This run uses the ASAP7 PDK with modified .lib files. The gates' delay, capacitance and power values were changed, so the results differ from those of the original ASAP7. The other PDK files (.lef, .gds, wire RC) are unchanged.

## src/rtl/gift_128_core_param_if.sv

```systemverilog
// gift_128_core_param_if: host-side key/data handshake for the GIFT-128 core.
// key_clr exists only when GIFT128_KEY_CLEAR_EN is defined.
interface gift_128_core_param_if;
  logic [127:0] key_in;
  logic         key_ld;
  logic         key_ready;
  logic         mode;
  logic [127:0] data_in;
  logic         start;
  logic [127:0] data_out;
  logic         done;
  logic         busy;
`ifdef GIFT128_KEY_CLEAR_EN
  logic         key_clr;
`endif

  modport master (
    output key_in, key_ld, mode,
    output data_in, start,
`ifdef GIFT128_KEY_CLEAR_EN
    output key_clr,
`endif
    input  key_ready, data_out,
    input  done, busy
  );

  modport slave (
    input  key_in, key_ld, mode,
    input  data_in, start,
`ifdef GIFT128_KEY_CLEAR_EN
    input  key_clr,
`endif
    output key_ready, data_out,
    output done, busy
  );
endinterface

```

## src/rtl/gift_128_core_param.sv

```systemverilog
// gift_128_core_param: GIFT-128 enc/dec core, UNROLL rounds per clock.
// Optional key wipe input enabled by GIFT128_KEY_CLEAR_EN.
module gift_128_core_param #(
  parameter int UNROLL = 1,
  parameter int ROUNDS = 40
) (
  input  logic                  clk_i,
  input  logic                  reset_n,
  gift_128_core_param_if.slave  bus
);
  localparam int USAFE = (UNROLL < 1) ? 1 : UNROLL;
  localparam int NCYC = ROUNDS / USAFE;
  localparam logic [5:0] LAST = 6'(NCYC - 1);
  localparam logic [5:0] RMAX = 6'(ROUNDS - 1);

  if (ROUNDS != 40) begin : g_bad_rounds
    $error("gift_128_core_param: ROUNDS must be 40");
  end
  if (UNROLL < 1 || UNROLL > 40 || (40 % USAFE) != 0)
  begin : g_bad_unroll
    $error("gift_128_core_param: UNROLL must divide 40");
  end

  localparam logic [3:0] SBOX [16] = '{
    4'h1, 4'hA, 4'h4, 4'hC, 4'h6, 4'hF, 4'h3, 4'h9,
    4'h2, 4'hD, 4'hB, 4'h7, 4'h5, 4'h0, 4'h8, 4'hE
  };
  localparam logic [3:0] ISBOX [16] = '{
    4'hD, 4'h0, 4'h8, 4'h6, 4'h2, 4'hC, 4'h4, 4'hB,
    4'hE, 4'h7, 4'h1, 4'hA, 4'h3, 4'h9, 4'hF, 4'h5
  };
  localparam logic [5:0] RC_T [40] = '{
    6'h01, 6'h03, 6'h07, 6'h0F, 6'h1F, 6'h3E, 6'h3D, 6'h3B,
    6'h37, 6'h2F, 6'h1E, 6'h3C, 6'h39, 6'h33, 6'h27, 6'h0E,
    6'h1D, 6'h3A, 6'h35, 6'h2B, 6'h16, 6'h2C, 6'h18, 6'h30,
    6'h21, 6'h02, 6'h05, 6'h0B, 6'h17, 6'h2E, 6'h1C, 6'h38,
    6'h31, 6'h23, 6'h06, 6'h0D, 6'h1B, 6'h36, 6'h2D, 6'h1A
  };

  function automatic logic [127:0] sub_cells(
    input logic [127:0] s, input logic inv);
    logic [127:0] o;
    o = '0;
    for (int i = 0; i < 32; i++)
      o[4*i +: 4] = inv ? ISBOX[s[4*i +: 4]] : SBOX[s[4*i +: 4]];
    return o;
  endfunction

  function automatic int pos(input int i);
    return 4*(i/16) + 32*((3*((i%16)/4) + i%4) % 4) + i%4;
  endfunction

  function automatic logic [127:0] perm(
    input logic [127:0] s, input logic inv);
    logic [127:0] o;
    o = '0;
    for (int i = 0; i < 128; i++) begin
      if (inv) o[i] = s[pos(i)];
      else     o[pos(i)] = s[i];
    end
    return o;
  endfunction

  function automatic logic [127:0] add_rk(
    input logic [127:0] s, input logic [127:0] k,
    input logic [5:0] rc);
    logic [127:0] o;
    o = s;
    for (int i = 0; i < 32; i++) begin
      o[4*i+2] = o[4*i+2] ^ k[64+i];
      o[4*i+1] = o[4*i+1] ^ k[i];
    end
    o[127] = ~o[127];
    o[23] = o[23] ^ rc[5];
    o[19] = o[19] ^ rc[4];
    o[15] = o[15] ^ rc[3];
    o[11] = o[11] ^ rc[2];
    o[7]  = o[7]  ^ rc[1];
    o[3]  = o[3]  ^ rc[0];
    return o;
  endfunction

  function automatic logic [127:0] upd(input logic [127:0] k);
    return {k[17:16], k[31:18], k[11:0], k[15:12], k[127:32]};
  endfunction

  function automatic logic [127:0] inv_upd(input logic [127:0] n);
    return {n[95:0], n[125:112], n[127:126], n[99:96], n[111:100]};
  endfunction

  typedef enum logic [1:0] {IDLE, KEY_PREP, RUN, DONE} state_e;

  state_e       st, st_nx;
  logic [5:0]   cnt;
  logic [127:0] sreg, kreg, k0_reg, k40_reg;
  logic         mode_r, kr;
  logic         clr, last;
  logic [127:0] s_run, k_run, k_prep;
  logic [5:0]   fwd;

`ifdef GIFT128_KEY_CLEAR_EN
  assign clr = bus.key_clr;
`else
  assign clr = 1'b0;
`endif

  assign last = (cnt == LAST);

  always_ff @(posedge clk_i or negedge reset_n) begin
    if (!reset_n) st <= IDLE;
    else          st <= st_nx;
  end

  always_comb begin
    st_nx = st;
    if (clr) begin
      st_nx = IDLE;
    end else begin
      unique case (st)
        IDLE: begin
          if (bus.key_ld)           st_nx = KEY_PREP;
          else if (bus.start && kr) st_nx = RUN;
        end
        KEY_PREP: if (last) st_nx = IDLE;
        RUN:      if (last) st_nx = DONE;
        DONE:     st_nx = IDLE;
        default:  st_nx = IDLE;
      endcase
    end
  end

  always_comb begin
    bus.busy = (st != IDLE);
    bus.done = (st == DONE);
  end

  assign bus.data_out  = sreg;
  assign bus.key_ready = kr;

  // Decryption walks the schedule backwards from K40, one inverse step per round.
  always_comb begin
    s_run  = sreg;
    k_run  = kreg;
    k_prep = kreg;
    fwd    = '0;
    for (int j = 0; j < USAFE; j++) begin
      fwd    = 6'(int'(cnt) * USAFE + j);
      k_prep = upd(k_prep);
      if (!mode_r) begin
        s_run = perm(sub_cells(s_run, 1'b0), 1'b0);
        s_run = add_rk(s_run, k_run, RC_T[fwd]);
        k_run = upd(k_run);
      end else begin
        k_run = inv_upd(k_run);
        s_run = add_rk(s_run, k_run, RC_T[RMAX - fwd]);
        s_run = sub_cells(perm(s_run, 1'b1), 1'b1);
      end
    end
  end

  always_ff @(posedge clk_i or negedge reset_n) begin
    if (!reset_n) begin
      cnt     <= '0;
      sreg    <= '0;
      kreg    <= '0;
      k0_reg  <= '0;
      k40_reg <= '0;
      mode_r  <= 1'b0;
      kr      <= 1'b0;
    end else if (clr) begin
      cnt     <= '0;
      sreg    <= '0;
      kreg    <= '0;
      k0_reg  <= '0;
      k40_reg <= '0;
      kr      <= 1'b0;
    end else begin
      unique case (st)
        IDLE: begin
          if (bus.key_ld) begin
            kreg   <= bus.key_in;
            k0_reg <= bus.key_in;
            kr     <= 1'b0;
            cnt    <= '0;
          end else if (bus.start && kr) begin
            sreg   <= bus.data_in;
            mode_r <= bus.mode;
            kreg   <= bus.mode ? k40_reg : k0_reg;
            cnt    <= '0;
          end
        end
        KEY_PREP: begin
          kreg <= k_prep;
          cnt  <= last ? 6'd0 : cnt + 6'd1;
          if (last) begin
            k40_reg <= k_prep;
            kr      <= 1'b1;
          end
        end
        RUN: begin
          sreg <= s_run;
          kreg <= k_run;
          cnt  <= last ? 6'd0 : cnt + 6'd1;
        end
        default: ;
      endcase
    end
  end
endmodule

```

## src/flat_wrapper.sv

```systemverilog
// flat-port wrapper written by rule: the top's interface ports become plain ports
module gift_128_core_param_flat 
#(
  parameter int UNROLL = 1,
  parameter int ROUNDS = 40
)
  (clk_i, reset_n, bus_key_in, bus_key_ld, bus_mode, bus_data_in, bus_start, bus_key_ready, bus_data_out, bus_done, bus_busy);
  gift_128_core_param_if bus_i ();
  input  logic clk_i;
  input  logic reset_n;
  input wire logic [$bits(bus_i.key_in)-1:0] bus_key_in;
  input wire logic [$bits(bus_i.key_ld)-1:0] bus_key_ld;
  input wire logic [$bits(bus_i.mode)-1:0] bus_mode;
  input wire logic [$bits(bus_i.data_in)-1:0] bus_data_in;
  input wire logic [$bits(bus_i.start)-1:0] bus_start;
  output wire logic [$bits(bus_i.key_ready)-1:0] bus_key_ready;
  output wire logic [$bits(bus_i.data_out)-1:0] bus_data_out;
  output wire logic [$bits(bus_i.done)-1:0] bus_done;
  output wire logic [$bits(bus_i.busy)-1:0] bus_busy;
  assign bus_i.key_in = bus_key_in;
  assign bus_i.key_ld = bus_key_ld;
  assign bus_i.mode = bus_mode;
  assign bus_i.data_in = bus_data_in;
  assign bus_i.start = bus_start;
  assign bus_key_ready = bus_i.key_ready;
  assign bus_data_out = bus_i.data_out;
  assign bus_done = bus_i.done;
  assign bus_busy = bus_i.busy;
  gift_128_core_param #(.UNROLL(UNROLL), .ROUNDS(ROUNDS)) u_core (.clk_i(clk_i), .reset_n(reset_n), .bus(bus_i));
endmodule
```

## config.mk

```make
export PLATFORM = asap7
export DESIGN_NAME = gift_128_core_param_flat
export DESIGN_NICKNAME = d
export VERILOG_FILES = /design/src/rtl/gift_128_core_param_if.sv /design/src/rtl/gift_128_core_param.sv /design/src/flat_wrapper.sv
export SDC_FILE = /design/constraint.sdc
export NUM_CORES = 2
export LEC_CHECK = 0
export BUFFER_PORTS_ARGS = -buffer_cell BUFx2_ASAP7_75t_R
export CAP_MARGIN = 20
export CORE_ASPECT_RATIO = 0.6
export CORE_MARGIN = 1
export CORE_UTILIZATION = 35
export CORNER = TC
export CTS_CLUSTER_SIZE = 25
export DETAILED_ROUTE_END_ITERATION = 7
export PLACE_DENSITY = 0.65
export SETUP_SLACK_MARGIN = 50.0
export SLEW_MARGIN = 5
export SYNTH_ARGS = -nofsm -noshare
export SYNTH_HDL_FRONTEND = slang
export SYNTH_SLANG_ARGS = --single-unit
export TC_NLDM_LIB_FILES = /design/modified/asap7sc7p5t_AO_RVT_TT_nldm_211120.lib /design/modified/asap7sc7p5t_INVBUF_RVT_TT_nldm_220122.lib /design/modified/asap7sc7p5t_OA_RVT_TT_nldm_211120.lib /design/modified/asap7sc7p5t_SIMPLE_RVT_TT_nldm_211120.lib /design/modified/asap7sc7p5t_SEQ_RVT_TT_nldm_220123.lib
```

## constraint.sdc

```tcl
# times in ps, capacitances in fF
create_clock -name clk_i -period 1070 [get_ports clk_i]
set_input_delay 53.5 -clock clk_i [delete_from_list [all_inputs] [get_ports clk_i]]
set_output_delay 53.5 -clock clk_i [all_outputs]
set_load 10 [all_outputs]
```

## asap7_excerpts/config.mk

```make
# Some lines of asap7/config.mk
# A value set with ?= is a default, which the design's own settings replace.
export DONT_USE_CELLS          = *x1p*_ASAP7* *xp*_ASAP7*
export DONT_USE_CELLS          += SDF* ICG*
export IO_PLACER_H             ?= M4
export IO_PLACER_V             ?= M5
export PLACE_DENSITY ?= 0.60
export MIN_ROUTING_LAYER       ?= M2
export MIN_CLK_ROUTING_LAYER   ?= M4
export MAX_ROUTING_LAYER       ?= M7
```

## asap7_excerpts/tech.lef

```lef
# Some lines of asap7/lef/asap7_tech_1x_201209.lef
LAYER M1
  TYPE ROUTING ;
  DIRECTION VERTICAL ;
  PITCH 0.036 ;
  WIDTH 0.018 ;
END M1
LAYER M2
  TYPE ROUTING ;
  DIRECTION HORIZONTAL ;
  WIDTH 0.018 ;
  PITCH 0.045 0.036 ;
END M2
LAYER M3
  TYPE ROUTING ;
  DIRECTION VERTICAL ;
  PITCH 0.036 ;
  WIDTH 0.018 ;
END M3
LAYER M4
  TYPE ROUTING ;
  DIRECTION HORIZONTAL ;
  PITCH 0.048 ;
  WIDTH 0.024 ;
END M4
LAYER M5
  TYPE ROUTING ;
  DIRECTION VERTICAL ;
  PITCH 0.048 ;
  WIDTH 0.024 ;
END M5
LAYER M6
  TYPE ROUTING ;
  DIRECTION HORIZONTAL ;
  PITCH 0.064 ;
  WIDTH 0.032 ;
END M6
LAYER M7
  TYPE ROUTING ;
  DIRECTION VERTICAL ;
  PITCH 0.064 ;
  WIDTH 0.032 ;
  TYPE ROUTING ;
  DIRECTION VERTICAL ;
END M7
# Some lines of asap7/lef/asap7sc7p5t_28_R_1x_220121a.lef
SITE asap7sc7p5t
  CLASS CORE ;
  SIZE 0.054 BY 0.270 ;
END asap7sc7p5t
```

## asap7_excerpts/setRC.tcl

```tcl
# Some lines of asap7/setRC.tcl
# Resistance in kohm and capacitance in fF, per um of wire. Final timing uses extracted values instead.
set_layer_rc -layer M2 -resistance 4.62311E-02 -capacitance 1.84542E-01
set_layer_rc -layer M3 -resistance 3.63251E-02 -capacitance 1.53955E-01
set_layer_rc -layer M4 -resistance 2.03083E-02 -capacitance 1.89434E-01
set_layer_rc -layer M5 -resistance 1.93005E-02 -capacitance 1.71593E-01
set_layer_rc -layer M6 -resistance 1.18619E-02 -capacitance 1.76146E-01
set_layer_rc -layer M7 -resistance 1.25311E-02 -capacitance 1.47030E-01
set_wire_rc -signal -resistance 3.23151E-02 -capacitance 1.73323E-01
set_wire_rc -clock -resistance 5.13971E-02 -capacitance 1.44549E-01
```

## asap7_excerpts/modified/cells.lib

```liberty
/* Modified .lib (not the original ASAP7 values) */
/* An excerpt, not the whole library; the values are the modified ones that the flow read. It holds,
   for a selection of cell families, the type with the most total area after synthesis. It also
   covers part of the worst setup path after layout. Delay tables are given for some arcs of that
   path, cut to the rows and columns near its slews and loads. Of an arc's conditions, only those
   that set its delay on the path are kept. The other tables are samples, cut to their first index
   points. Units and nominal conditions, the same in each file, are given once. Other cells,
   attributes and tables are omitted. */
/* /design/modified/asap7sc7p5t_AO_RVT_TT_nldm_211120.lib (modified) */
library (asap7sc7p5t_AO_RVT_TT_nldm_211120) {
  delay_model : table_lookup;
  capacitive_load_unit (1,ff);
  leakage_power_unit : "1pW";
  time_unit : "1ps";
  voltage_unit : "1V";
  input_threshold_pct_fall : 50;
  input_threshold_pct_rise : 50;
  nom_voltage : 0.7;
  output_threshold_pct_fall : 50;
  output_threshold_pct_rise : 50;
  slew_lower_threshold_pct_fall : 10;
  slew_lower_threshold_pct_rise : 10;
  slew_upper_threshold_pct_fall : 90;
  slew_upper_threshold_pct_rise : 90;
  lu_table_template (delay_template_7x7_x1) {
    variable_1 : input_net_transition;
    variable_2 : total_output_net_capacitance;
  }
  power_lut_template (power_template_7x7_x1) {
    variable_1 : input_transition_time;
    variable_2 : total_output_net_capacitance;
  }
  cell (AOI21x1_ASAP7_75t_R) {
    area : 0.11664;
    leakage_power () {
      value : 198.056;
    }
    pin (Y) {
      direction : output;
      function : "(!A1 * !B) + (!A2 * !B)";
      timing () {
        related_pin : "B";
        timing_sense : negative_unate;
        timing_type : combinational;
        when : "(A1 * !A2)";
        cell_rise (delay_template_7x7_x1) {
          index_1 ("20, 40");
          index_2 ("0.72, 1.44, 2.88");
          values ( \
            "16.5175, 19.8946, 26.1618", \
            "21.2787, 25.8545, 33.3965" \
          );
        }
      }
      internal_power () {
        related_pin : "B";
        when : "(!A1 * !A2)";
        rise_power (power_template_7x7_x1) {
          index_1 ("5, 10, 20");
          index_2 ("0.36, 0.72");
          values ( \
            "0.284096, 0.288516", \
            "0.277661, 0.28316", \
            "0.277368, 0.2773" \
          );
        }
      }
    }
    pin (A1) {
      direction : input;
      capacitance : 0.934517;
    }
    pin (A2) {
      direction : input;
      capacitance : 0.809163;
    }
    pin (B) {
      direction : input;
      capacitance : 0.952871;
    }
  }
}
/* /design/modified/asap7sc7p5t_INVBUF_RVT_TT_nldm_220122.lib (modified) */
library (asap7sc7p5t_INVBUF_RVT_TT_nldm_211120) {
  lu_table_template (delay_template_7x7_x1) {
    variable_1 : input_net_transition;
    variable_2 : total_output_net_capacitance;
  }
  cell (BUFx2_ASAP7_75t_R) {
    area : 0.0729;
    leakage_power () {
      value : 240.11;
    }
    pin (Y) {
      direction : output;
      function : "A";
    }
    pin (A) {
      direction : input;
      capacitance : 0.406052;
    }
  }
  cell (BUFx6f_ASAP7_75t_R) {
    area : 0.1458;
    pin (Y) {
      direction : output;
      function : "A";
      timing () {
        related_pin : "A";
        timing_sense : positive_unate;
        timing_type : combinational;
        cell_rise (delay_template_7x7_x1) {
          index_1 ("20, 40, 80");
          index_2 ("46.08, 92.16");
          values ( \
            "83.5896, 135.347", \
            "92.2884, 144.15", \
            "104.108, 155.877" \
          );
        }
      }
    }
    pin (A) {
      direction : input;
      capacitance : 0.914181;
    }
  }
  cell (INVx1_ASAP7_75t_R) {
    area : 0.04374;
    leakage_power () {
      value : 84.9236;
    }
    pin (Y) {
      direction : output;
      function : "!A";
      timing () {
        related_pin : "A";
        timing_sense : negative_unate;
        timing_type : combinational;
        cell_rise (delay_template_7x7_x1) {
          index_1 ("5, 10");
          index_2 ("0.72, 1.44, 2.88");
          values ( \
            "6.49272, 9.25077, 14.641", \
            "8.1774, 10.9189, 16.2741" \
          );
        }
      }
    }
    pin (A) {
      direction : input;
      capacitance : 0.533138;
    }
  }
}
/* /design/modified/asap7sc7p5t_OA_RVT_TT_nldm_211120.lib (modified) */
library (asap7sc7p5t_OA_RVT_TT_nldm_211120) {
  lu_table_template (delay_template_7x7_x1) {
    variable_1 : input_net_transition;
    variable_2 : total_output_net_capacitance;
  }
  power_lut_template (power_template_7x7_x1) {
    variable_1 : input_transition_time;
    variable_2 : total_output_net_capacitance;
  }
  cell (OA211x2_ASAP7_75t_R) {
    area : 0.11664;
    leakage_power () {
      value : 293.125;
    }
    pin (Y) {
      direction : output;
      function : "(A1 * B * C) + (A2 * B * C)";
      timing () {
        related_pin : "A1";
        timing_sense : positive_unate;
        timing_type : combinational;
        cell_fall (delay_template_7x7_x1) {
          index_1 ("160, 320");
          index_2 ("1.44, 2.88, 5.76");
          values ( \
            "73.6245, 78.9484, 87.3765", \
            "95.7766, 101.64, 110.632" \
          );
        }
      }
      internal_power () {
        related_pin : "C";
        when : "(!A1 * A2 * B)";
        rise_power (power_template_7x7_x1) {
          index_1 ("5, 10");
          index_2 ("1.44, 2.88");
          values ( \
            "0.268203, 0.277013", \
            "0.265394, 0.274402" \
          );
        }
      }
    }
    pin (A1) {
      direction : input;
      capacitance : 0.351426;
    }
    pin (A2) {
      direction : input;
      capacitance : 0.372174;
    }
    pin (B) {
      direction : input;
      capacitance : 0.283545;
    }
    pin (C) {
      direction : input;
      capacitance : 0.291207;
    }
  }
}
/* /design/modified/asap7sc7p5t_SIMPLE_RVT_TT_nldm_211120.lib (modified) */
library (asap7sc7p5t_SIMPLE_RVT_TT_nldm_211120) {
  lu_table_template (delay_template_7x7_x1) {
    variable_1 : input_net_transition;
    variable_2 : total_output_net_capacitance;
  }
  cell (AND2x2_ASAP7_75t_R) {
    area : 0.08748;
    leakage_power () {
      value : 203.709;
    }
    pin (Y) {
      direction : output;
      function : "(A * B)";
      timing () {
        related_pin : "A";
        timing_sense : positive_unate;
        timing_type : combinational;
        cell_rise (delay_template_7x7_x1) {
          index_1 ("5, 10");
          index_2 ("1.44, 2.88, 5.76");
          values ( \
            "27.6665, 32.7681, 41.6318", \
            "29.391, 34.4773, 43.3751" \
          );
        }
      }
    }
    pin (A) {
      direction : input;
      capacitance : 0.357661;
    }
    pin (B) {
      direction : input;
      capacitance : 0.389478;
    }
  }
  cell (MAJx2_ASAP7_75t_R) {
    area : 0.13122;
    leakage_power () {
      value : 316.592;
    }
    pin (Y) {
      direction : output;
      function : "(A * B) + (A * C) + (B * C)";
      timing () {
        related_pin : "A";
        timing_sense : positive_unate;
        timing_type : combinational;
        cell_rise (delay_template_7x7_x1) {
          index_1 ("5, 10, 20");
          index_2 ("1.44, 2.88, 5.76");
          values ( \
            "21.5884, 25.4192, 31.9236", \
            "23.058, 26.8812, 33.3853", \
            "26.2804, 30.0887, 36.592" \
          );
        }
      }
    }
    pin (A) {
      direction : input;
      capacitance : 0.513951;
    }
    pin (B) {
      direction : input;
      capacitance : 0.969831;
    }
    pin (C) {
      direction : input;
      capacitance : 0.824749;
    }
  }
  cell (NAND2x1_ASAP7_75t_R) {
    area : 0.08748;
    leakage_power () {
      value : 88.4984;
    }
    pin (Y) {
      direction : output;
      function : "(!A) + (!B)";
      timing () {
        related_pin : "B";
        timing_sense : negative_unate;
        timing_type : combinational;
        cell_fall (delay_template_7x7_x1) {
          index_1 ("160, 320");
          index_2 ("1.44, 2.88");
          values ( \
            "31.1461, 45.0043", \
            "37.1496, 55.7567" \
          );
        }
      }
    }
    pin (A) {
      direction : input;
      capacitance : 1.0694;
    }
    pin (B) {
      direction : input;
      capacitance : 1.06956;
    }
  }
  cell (NOR2x1_ASAP7_75t_R) {
    area : 0.08748;
    leakage_power () {
      value : 79.6009;
    }
    pin (Y) {
      direction : output;
      function : "(!A * !B)";
      timing () {
        related_pin : "A";
        timing_sense : negative_unate;
        timing_type : combinational;
        cell_rise (delay_template_7x7_x1) {
          index_1 ("5, 10");
          index_2 ("0.72, 1.44");
          values ( \
            "13.9592, 18.179", \
            "16.2207, 20.4739" \
          );
        }
      }
    }
    pin (A) {
      direction : input;
      capacitance : 0.730993;
    }
    pin (B) {
      direction : input;
      capacitance : 0.742541;
    }
  }
  cell (OR2x2_ASAP7_75t_R) {
    area : 0.08748;
    pin (Y) {
      direction : output;
      function : "(A) + (B)";
      timing () {
        related_pin : "A";
        timing_sense : positive_unate;
        timing_type : combinational;
        cell_rise (delay_template_7x7_x1) {
          index_1 ("160, 320");
          index_2 ("5.76, 11.52, 23.04, 46.08");
          values ( \
            "57.7261, 69.0317, 91.2687, 135.944", \
            "73.3303, 84.7631, 106.758, 151.044" \
          );
        }
      }
    }
    pin (A) {
      direction : input;
      capacitance : 0.374971;
    }
    pin (B) {
      direction : input;
      capacitance : 0.385365;
    }
  }
  cell (OR3x1_ASAP7_75t_R) {
    area : 0.08748;
    leakage_power () {
      value : 103.726;
    }
    pin (Y) {
      direction : output;
      function : "(A) + (B) + (C)";
    }
    pin (A) {
      direction : input;
      capacitance : 0.437717;
    }
    pin (B) {
      direction : input;
      capacitance : 0.409266;
    }
    pin (C) {
      direction : input;
      capacitance : 0.409478;
    }
  }
  cell (TIEHIx1_ASAP7_75t_R) {
    area : 0.04374;
    leakage_power () {
      value : 0.73654;
    }
    pin (H) {
      direction : output;
      function : "1";
    }
  }
  cell (XNOR2x2_ASAP7_75t_R) {
    area : 0.16038;
    leakage_power () {
      value : 328.786;
    }
    pin (Y) {
      direction : output;
      function : "(A * B) + (!A * !B)";
      timing () {
        related_pin : "A";
        timing_sense : positive_unate;
        timing_type : combinational;
        when : "B";
        cell_rise (delay_template_7x7_x1) {
          index_1 ("5, 10, 20");
          index_2 ("1.44, 2.88, 5.76");
          values ( \
            "29.4942, 34.4718, 43.0199", \
            "31.0493, 36.0262, 44.576", \
            "34.0773, 39.0377, 47.5556" \
          );
        }
      }
    }
    pin (A) {
      direction : input;
      capacitance : 0.962928;
    }
    pin (B) {
      direction : input;
      capacitance : 0.930945;
    }
  }
}
/* /design/modified/asap7sc7p5t_SEQ_RVT_TT_nldm_220123.lib (modified) */
library (asap7sc7p5t_SEQ_RVT_TT_nldm_220123) {
  lu_table_template (delay_template_7x7) {
    variable_1 : input_net_transition;
    variable_2 : total_output_net_capacitance;
  }
  power_lut_template (passive_power_template_7x1) {
    variable_1 : input_transition_time;
  }
  cell (DFFASRHQNx1_ASAP7_75t_R) {
    area : 0.37908;
    leakage_power () {
      value : 248.157;
    }
    pin (QN) {
      direction : output;
      function : "IQN";
      timing () {
        related_pin : "CLK";
        timing_sense : non_unate;
        timing_type : rising_edge;
        cell_rise (delay_template_7x7) {
          index_1 ("20, 40, 80");
          index_2 ("11.52, 23.04");
          values ( \
            "144.3, 205.276", \
            "151.686, 212.872", \
            "162.22, 223.366" \
          );
        }
      }
    }
    pin (CLK) {
      direction : input;
      capacitance : 0.476786;
      internal_power () {
        when : "(!D * !RESETN * !SETN * !QN)";
        rise_power (passive_power_template_7x1) {
          index_1 ("5, 10, 20");
          values ( \
            "0.483295, 0.478035, 0.469203" \
          );
        }
      }
    }
    pin (D) {
      direction : input;
      capacitance : 0.578529;
    }
    pin (RESETN) {
      direction : input;
      capacitance : 0.761984;
    }
    pin (SETN) {
      direction : input;
      capacitance : 1.11183;
    }
    ff (IQN,IQNN) {
      clear : "!SETN";
      clocked_on : "CLK";
      next_state : "!D";
      preset : "!RESETN";
    }
  }
}
```

Results with the modified .lib:
== Word level (Yosys, flattened, before mapping) ==
Memory sizes are Yosys's and may differ from the RTL's.
Index checks and enable logic that the tools add are counted.
Storage, ports and cells
  memory bits (writable): 0
  bits in read-only memories: 4864
  memories: 66
  bits in registers: 522
  bits in latches: 0
Memories
  (no name shown): depth 64, width 6, read ports 1, clocked after memory_dff 0, wr ports 0, RTL line gift_128_core_param.sv:151  | s_run = add_rk(s_run, k_run, RC_T[fwd]);
  (no name shown): depth 64, width 6, read ports 1, clocked after memory_dff 0, wr ports 0, RTL line gift_128_core_param.sv:155  | s_run = add_rk(s_run, k_run, RC_T[RMAX - fwd]);
  (no name shown): depth 16, width 4, read ports 1, clocked after memory_dff 0, wr ports 0, RTL line gift_128_core_param.sv:45  | o[4*i +: 4] = inv ? ISBOX[s[4*i +: 4]] : SBOX[s[4*i +: 4]];
  (no name shown): depth 16, width 4, read ports 1, clocked after memory_dff 0, wr ports 0, RTL line gift_128_core_param.sv:45
  (no name shown): depth 16, width 4, read ports 1, clocked after memory_dff 0, wr ports 0, RTL line gift_128_core_param.sv:45
  (no name shown): depth 16, width 4, read ports 1, clocked after memory_dff 0, wr ports 0, RTL line gift_128_core_param.sv:45
  60 more memories
Cells by class
  equality and inequality tests: 10
  reduce and logical (&&, ||, !) cells: 16
  $mul: 0
  div/mod/pow operators: 0
  add/subtract/negate cells: 2
  mux-type cells: 153
  $lt $le $gt $ge: 66
  bitwise logic cells: 209
  shifts and indexed selects: 0
Operator list (number)
  two-way mux 128 bit: 7
  two-way mux 4 bit: 128
  one-hot mux 128 bit (3 select lines): 1
  >= comparator 5 bit, second input constant: 64
  NOT 4 -> 5 bit: 64
  one-hot mux 128 bit (2 select lines): 1
  bitwise XOR 1 bit: 140
  two-way mux 6 bit: 7
  >= comparator 7 bit, second input constant: 2
  NOT 6 -> 7 bit: 2
  one-hot mux 6 bit (2 select lines): 1
  AND reduction 3 bit: 4
  two-way mux 2 bit: 4
  one-hot mux 2 bit (4 select lines): 1
  AND reduction 2 bit: 4
  nonzero test 2 bit: 4
  adder 6 x 1 -> 6 bit, second input constant: 1
  == test 6 bit, second input constant: 1
  inequality test 2 x 1 -> 1 bit, second input constant: 3
  subtractor 6 bit, first input constant: 1
  == test 2 bit, second input constant: 2
  inequality test 2 bit, second input constant: 2
  inequality test 3 x 2 -> 1 bit, second input constant: 1
  NOT 1 bit: 3
  other kinds (7): 8

== Longest topological paths before layout ==
  depth in word-level cells: 12
  mapped depth: 11
  depth with buffers taken out: 8

== Worst setup path before layout ==
Ideal clock, no wire load.
  kind: flip-flop to flip-flop
  start: register u_core.cnt[4]
  end: register u_core.sreg[63], in the netlist u_core.bus.data_out[63]
  library setup time: 25.1 ps
  path slack: 594.1 ps
  arrival: 450.7 ps
  clock period less this slack: 475.9 ps
  data required time: 1044.9 ps
  cell stages (with the launch flop): 10
  cell sequence: DFFASRHQNx1 -> BUFx6f -> NAND2x1 -> AND5x1 -> OA31x2 -> XNOR2x2 -> NAND2x2 -> XNOR2x1 -> OA222x2 -> BUFx6f
Between the ends
  longest elaborated chain between the ends: 12
Ends and longest elaborated chain
  from (decl): RTL line gift_128_core_param.sv:94  | logic [5:0] cnt;
  from (signal assigned): RTL line gift_128_core_param.sv:194  | cnt <= last ? 6'd0 : cnt + 6'd1;
  from (signal assigned): RTL line gift_128_core_param.sv:203  | cnt <= last ? 6'd0 : cnt + 6'd1;
  subtractor 6 bit: RTL line gift_128_core_param.sv:155
  NOT 6 -> 7 bit (not written as such): RTL line gift_128_core_param.sv:155
  memory read (64 x 6 bit)
  two-way mux 6 bit (not written as such) (2 in series): RTL line gift_128_core_param.sv:155
  bitwise XOR 1 bit: RTL line gift_128_core_param.sv:76  | o[15] = o[15] ^ rc[3];
  NOT 4 -> 5 bit (not written as such): RTL line gift_128_core_param.sv:45
  memory read (16 x 4 bit)
  two-way mux 4 bit (not written as such) (2 in series): RTL line gift_128_core_param.sv:45
  two-way mux 128 bit: RTL line gift_128_core_param.sv:149  | if (!mode_r) begin
  one-hot mux 128 bit (2 select lines): RTL line gift_128_core_param.sv:178  | unique case (st)
  to (signal assigned): RTL line gift_128_core_param.sv:186  | sreg <= bus.data_in;
  to (signal assigned): RTL line gift_128_core_param.sv:201  | sreg <= s_run;
  to (decl): RTL line gift_128_core_param.sv:95  | logic [127:0] sreg, kreg, k0_reg, k40_reg;
No other way between the ends. The select of a mux whose other input is x is not followed.
A chain may end at the register's enable or synchronous reset.

== Worst setup path after layout ==
  start: register u_core.st[0]
  end: register u_core.kreg[113]
Between the ends
  longest elaborated chain between the ends: 3
  elaborated cells between the ends (all ways): 7
Ends and longest elaborated chain
  from (decl): RTL line gift_128_core_param.sv:93  | state_e st, st_nx;
  from (signal assigned): RTL line gift_128_core_param.sv:111  | else st <= st_nx;
  == test 2 bit, or another cell as far along: RTL line gift_128_core_param.sv:178
  nonzero test 3 bit (no line) or inequality test 3 x 2 -> 1 bit (tied branches)
  AND reduction 2 bit (no line)
  to (signal assigned): RTL line gift_128_core_param.sv:181  | kreg <= bus.key_in;
  to (signal assigned): RTL line gift_128_core_param.sv:188  | kreg <= bus.mode ? k40_reg : k0_reg;
  to (signal assigned): RTL line gift_128_core_param.sv:193  | kreg <= k_prep;
  to (decl): RTL line gift_128_core_param.sv:95
Several ways; a longest one is shown, not always the timed one.

== Use of the excerpt's cells after synthesis ==
Cells by type
  DFFASRHQNx1: number 522, area of all instances 197.880 µm²
  OA211x2: number 463, area of all instances 54.004 µm²
  AOI21x1: number 445, area of all instances 51.905 µm²
  XNOR2x2: number 318, area of all instances 51.001 µm²
  AND2x2: number 399, area of all instances 34.905 µm²
  BUFx2: number 419, area of all instances 30.545 µm²
  NAND2x1: number 295, area of all instances 25.807 µm²
  NOR2x1: number 234, area of all instances 20.470 µm²
  INVx1: number 306, area of all instances 13.384 µm²
  OR3x1: number 75, area of all instances 6.561 µm²
  OR2x2: number 20, area of all instances 1.750 µm²
  MAJx2: number 11, area of all instances 1.443 µm²
  BUFx6f: number 9, area of all instances 1.312 µm²
  TIEHIx1: number 1, area of all instances 0.044 µm²
  types not in the excerpt (30): number 1134, area of all instances 125.242 µm²
  total: number 4651, area of all instances 616.253 µm²

== Worst setup path after layout, arc by arc ==
Loads are pin plus wire capacitance. Wire resistance can move a delay away from a plain table lookup.
Start of the path
  kind: flip-flop to flip-flop
  launch clock arrival: 145.8 ps
Arc by arc
  DFFASRHQNx1: arc CLK -> QN, edge in and out rise -> rise, input wire delay 0.0 ps, input transition 24.8 ps, fanout 21, load capacitance 17.60 fF, arc delay 174.6 ps
  OR2x2: arc A -> Y, edge in and out rise -> rise, input wire delay 0.6 ps, input transition 230.2 ps, fanout 19, load capacitance 13.18 fF, arc delay 76.8 ps
  BUFx6f: arc A -> Y, edge in and out rise -> rise, input wire delay 3.0 ps, input transition 67.2 ps, fanout 64, load capacitance 49.03 fF, arc delay 67.1 ps
  NAND2x1: arc B -> Y, edge in and out rise -> fall, input wire delay 60.0 ps, input transition 228.5 ps, fanout 2, load capacitance 1.92 fF, arc delay 38.9 ps
  BUFx6f: arc A -> Y, edge in and out fall -> fall, input wire delay 0.1 ps, input transition 58.4 ps, fanout 96, load capacitance 60.73 fF, arc delay 82.9 ps
  OA211x2: arc A1 -> Y, edge in and out fall -> fall, input wire delay 58.1 ps, input transition 222.4 ps, fanout 1, load capacitance 1.23 fF, arc delay 81.4 ps
  AOI21x1: arc B -> Y, edge in and out fall -> rise, input wire delay 0.1 ps, input transition 21.8 ps, fanout 1, load capacitance 0.86 fF, arc delay 17.6 ps
At the end point
  arrival: 807.1 ps
  data required time: 1190.7 ps
  path slack: 383.6 ps

Results with the modified .lib:
==> results by stage <==
Clock tree:
- The clock tree from TritonCTS is built.
- The post-cts hold buffer count is 610.
- The maximum buffer depth of the clock tree is 3.
- Counting the buffers created by CTS gives 36.
- Clock-pin slew was measured on the worst setup and hold paths at 25 ps.
- The TritonCTS sink count is 522.
- The H-tree was split into 2 levels.
- The later-pin clock latency in the skew report is 154 ps.
- The number of resized instances in the post-cts repair step is 0.
- CTS placed an instance of BUFx16f_ASAP7_75t_R at the clock tree root.
- The post-CTS setup buffer count is 0.

Layout:
- The area growth from synthesis to layout is 15.9%.
- The final instance area is 714 um2.
- Cells fill 40.7% of the core in the end.
- The post-route netlist has 45.1% of its cells at a drive strength greater than 1.
- The repair_antennas step left the layout with diodes totalling 0.
- For this run, the number of standard cells in the final layout without fillers is 6,183.
- The net count reported at finish is 6,061.
- The filler cells instantiated in the layout total 8,644.

Worst setup path:
- The arrival time of the worst setup path is 807 ps.
- The critical path data required time is 1191 ps.
- The critical path class is reg2reg.
- The worst setup path is captured at a flip-flop.
- The maximum fanout along the worst path is 96.
- The kind of start point of the critical path is a flip-flop.

Yosys:
- After synthesis, the share of flip-flops with an asynchronous set or reset is 100%.
- DFFASRHQNx1_ASAP7_75t_R takes more of the synthesized area than any other cell.
- The primary flip-flop cell chosen by synthesis mapping is DFFASRHQNx1_ASAP7_75t_R.
- The cell area after synthesis is 616 um2.
- The synthesized area per cell is 0.132 um2.
- The share of synthesized area occupied by flip-flops and latches is 32.1%.
- Counting every instance in the synthesized netlist gives 4,651.
- The flop and latch count out of synthesis is 522.
- Sorting the synthesized cells by area gives the leading types as DFFASRHQNx1_ASAP7_75t_R, OA211x2_ASAP7_75t_R, AOI21x1_ASAP7_75t_R, XNOR2x2_ASAP7_75t_R, AO21x1_ASAP7_75t_R.
- For this run, the number of Yosys warnings is 1.
- The netlist uses 44 different library cells.
- The most common cell in the synthesized netlist is DFFASRHQNx1_ASAP7_75t_R.
- In the synthesized netlist, the cells that appear most often are DFFASRHQNx1_ASAP7_75t_R, AO21x1_ASAP7_75t_R, OA211x2_ASAP7_75t_R, AOI21x1_ASAP7_75t_R, BUFx2_ASAP7_75t_R.
- The top-area cell type share of the netlist area is 32.1%.

Run:
- Max-cap violations in this run came to 0.

Detailed routing:
- The remaining antenna violation count is 0.
- The final routed DRC violation total is 0.
- The average wire length per cell after detail routing is 3.79 um.
- For this block, the initial DRC count from the detailed router was 1,512.
- Wires add up to 23,400 um.
- The count of vias placed by the detailed router is 54,036.
- The first-pass detailed-route iteration total is 5.
- Using the TritonRoute via totals, the vias-per-cell ratio works out to 8.74.

GRT:
- Global routing finished with a remaining overflow of 0.
- The total routing resource utilization after global routing is 13.8%.
- The wire length of the first global-routing pass is 31,800 um.
- Entering global routing, the biggest net connects 99 pins.
- The via count of the first global-routing pass is 44,625.

Pwr:
- The analysis attributes to net switching a power of 2.52 mW.
- Combinational logic burns 58.0% of the power.
- The cell internal power dissipation is 5.03 mW.
- The switching share of power is 33.4%.
- The power per unit of standard cell area is 10,600 nW/um2.
- Overall power consumption after layout is estimated at 7.55 mW.
- The analysis attributes to cell leakage a power of 748 nW.
- The share of total power dissipated in the clock network is 12.6%.
- Sequential cells account for 29.4% of the total power.
- The peak ir drop on the vdd network is 5.19 mV.

Floorplanning:
- The overall die area is 1940 um2.
- In this run the vertical extent of the chip is 34.5 um.
- The initial utilization of the core area, before any placement, comes to 35.2%.
- The placeable core area is 1750 um2.
- The number of ports placed on the die boundary is 392.
- The die width is 56.2 um.
- The number of rows in the core area is 120.

Placement:
- Buffers placed on the I/O ports in this run total 391.
- The cell count after placement is 5,514.
- The half-perimeter wire length of the detailed placement result is 17,300 um.
- The routability congestion estimate is 0.641.
- Before CTS, the worst setup slack after placement is 359 ps.
- The placement-stage cell area is 651 um2.

STA:
- Adding up every negative setup slack in the final design gives 0 ps.
- The count of pins over their slew limit was 0.
- The post-route minimum period is 686 ps.
- After layout, the worst path uses 64.1% of the clock period.
- The final hold violation count came to 0.
- Across all hold checks on the routed design, the worst slack comes to 8.21 ps.
- Measured against its own limit, the worst slew margin works out to 4.73%.
- At the pin with the least slew margin, the transition time is 305 ps.
- The final worst-path setup slack is 384 ps.
- The top achievable clock speed is 1460 MHz.
- For the final database, setup skew stands at 16.3 ps.
- Setup repair after global routing left no endpoint under its margin.
- Setup violations remaining at the end of the flow were counted as 0.

Worst hold path:
- The path class of the tightest hold or removal check is in2reg.

Run status:
- The run finished with clean final reports.
[cell families (layout without fill, tap and decap cells)]
family          Yosys count  count (layout)  share of synthesized area, %
simple gates           1147            1147                          16.5
other cells               1             522                       0.00710
flops                   522             522                          32.1
xor+xnor                388             388                          10.1
fa+ha+maj                11              11                         0.234
buf+inv                 783            1432                          8.18
compound gates         1799            1799                          32.8
[layout make-up]
class | instances | area [um2] | share of cell area [%]
well taps | 362 | 10.6 | 1.48
tie cells | 522 | 22.8 | 3.20
clock inverters | 8 | 1.52 | 0.212
flip-flops and latches | 522 | 198 | 27.7
clock buffers | 51 | 17.2 | 2.41
inverters | 308 | 13.6 | 1.90
repair buffers | 1065 | 82.6 | 11.6
multi-input cells | 3345 | 368 | 51.5
[cell usage in the layout (no fill, tap or decap), types with 64 or more instances in the layout]
| cell | instances |
|---|---|
| TIEHIx1_ASAP7_75t_R | 522 |
| AND2x2_ASAP7_75t_R | 399 |
| NOR2x1_ASAP7_75t_R | 234 |
| OA22x2_ASAP7_75t_R | 137 |
| AOI21x1_ASAP7_75t_R | 445 |
| INVx1_ASAP7_75t_R | 304 |
| BUFx6f_ASAP7_75t_R | 64 |
| DFFASRHQNx1_ASAP7_75t_R | 522 |
| AO21x1_ASAP7_75t_R | 495 |
| BUFx2_ASAP7_75t_R | 998 |
| OR3x1_ASAP7_75t_R | 75 |
| XNOR2x2_ASAP7_75t_R | 318 |
| OA211x2_ASAP7_75t_R | 463 |
| NAND2x1_ASAP7_75t_R | 295 |
[per-layer routing]
metal  routed length (um)  vias up  track usage (%)
M1                      -    17844                -
M2                   7740    29637             32.6
M3                   9560     5814             23.4
M4                   5250      688             10.1
M5                    755       47             2.62
M6                     74        6            0.233
M7                     25        -            0.129
[path summary, 6_finish.rpt]
kind / startpoint / depth (start not counted) / slack [ps] / endpoint
min in group asynchronous: reset_n / 4 / 13 / u_core.bus.data_out[69]
max in group asynchronous: reset_n / 5 / 836 / u_core.kreg[29]
min reg2reg: u_core.bus.key_ready / 1 / 74 / u_core.bus.key_ready
min: bus_data_in[98] / 5 / 8 / u_core.bus.data_out[98]
max reg2reg: u_core.st[0] / 6 / 384 / u_core.kreg[113]
max: u_core.st[0] / 6 / 384 / u_core.kreg[113]
[power by group through the flow]
stage	clock [mW]	combinational (mW)	sequential, mW
after detailed placement	0	4.13	2.22
after CTS	0.943	4.31	2.19
after global routing	0.963	4.48	2.22
final	0.949	4.38	2.22
after floorplan	0	3.85	1.87
after global placement	0	4.11	2.22
[worst max-delay path, cell delays in order, from the launching register on]
cell and delay (ps):
DFFASRHQNx1_ASAP7_75t_R 175, OR2x2_ASAP7_75t_R 77, BUFx6f_ASAP7_75t_R 67, NAND2x1_ASAP7_75t_R 39
BUFx6f_ASAP7_75t_R 83, OA211x2_ASAP7_75t_R 81, AOI21x1_ASAP7_75t_R 18
Power figures use the tool's default switching activity.
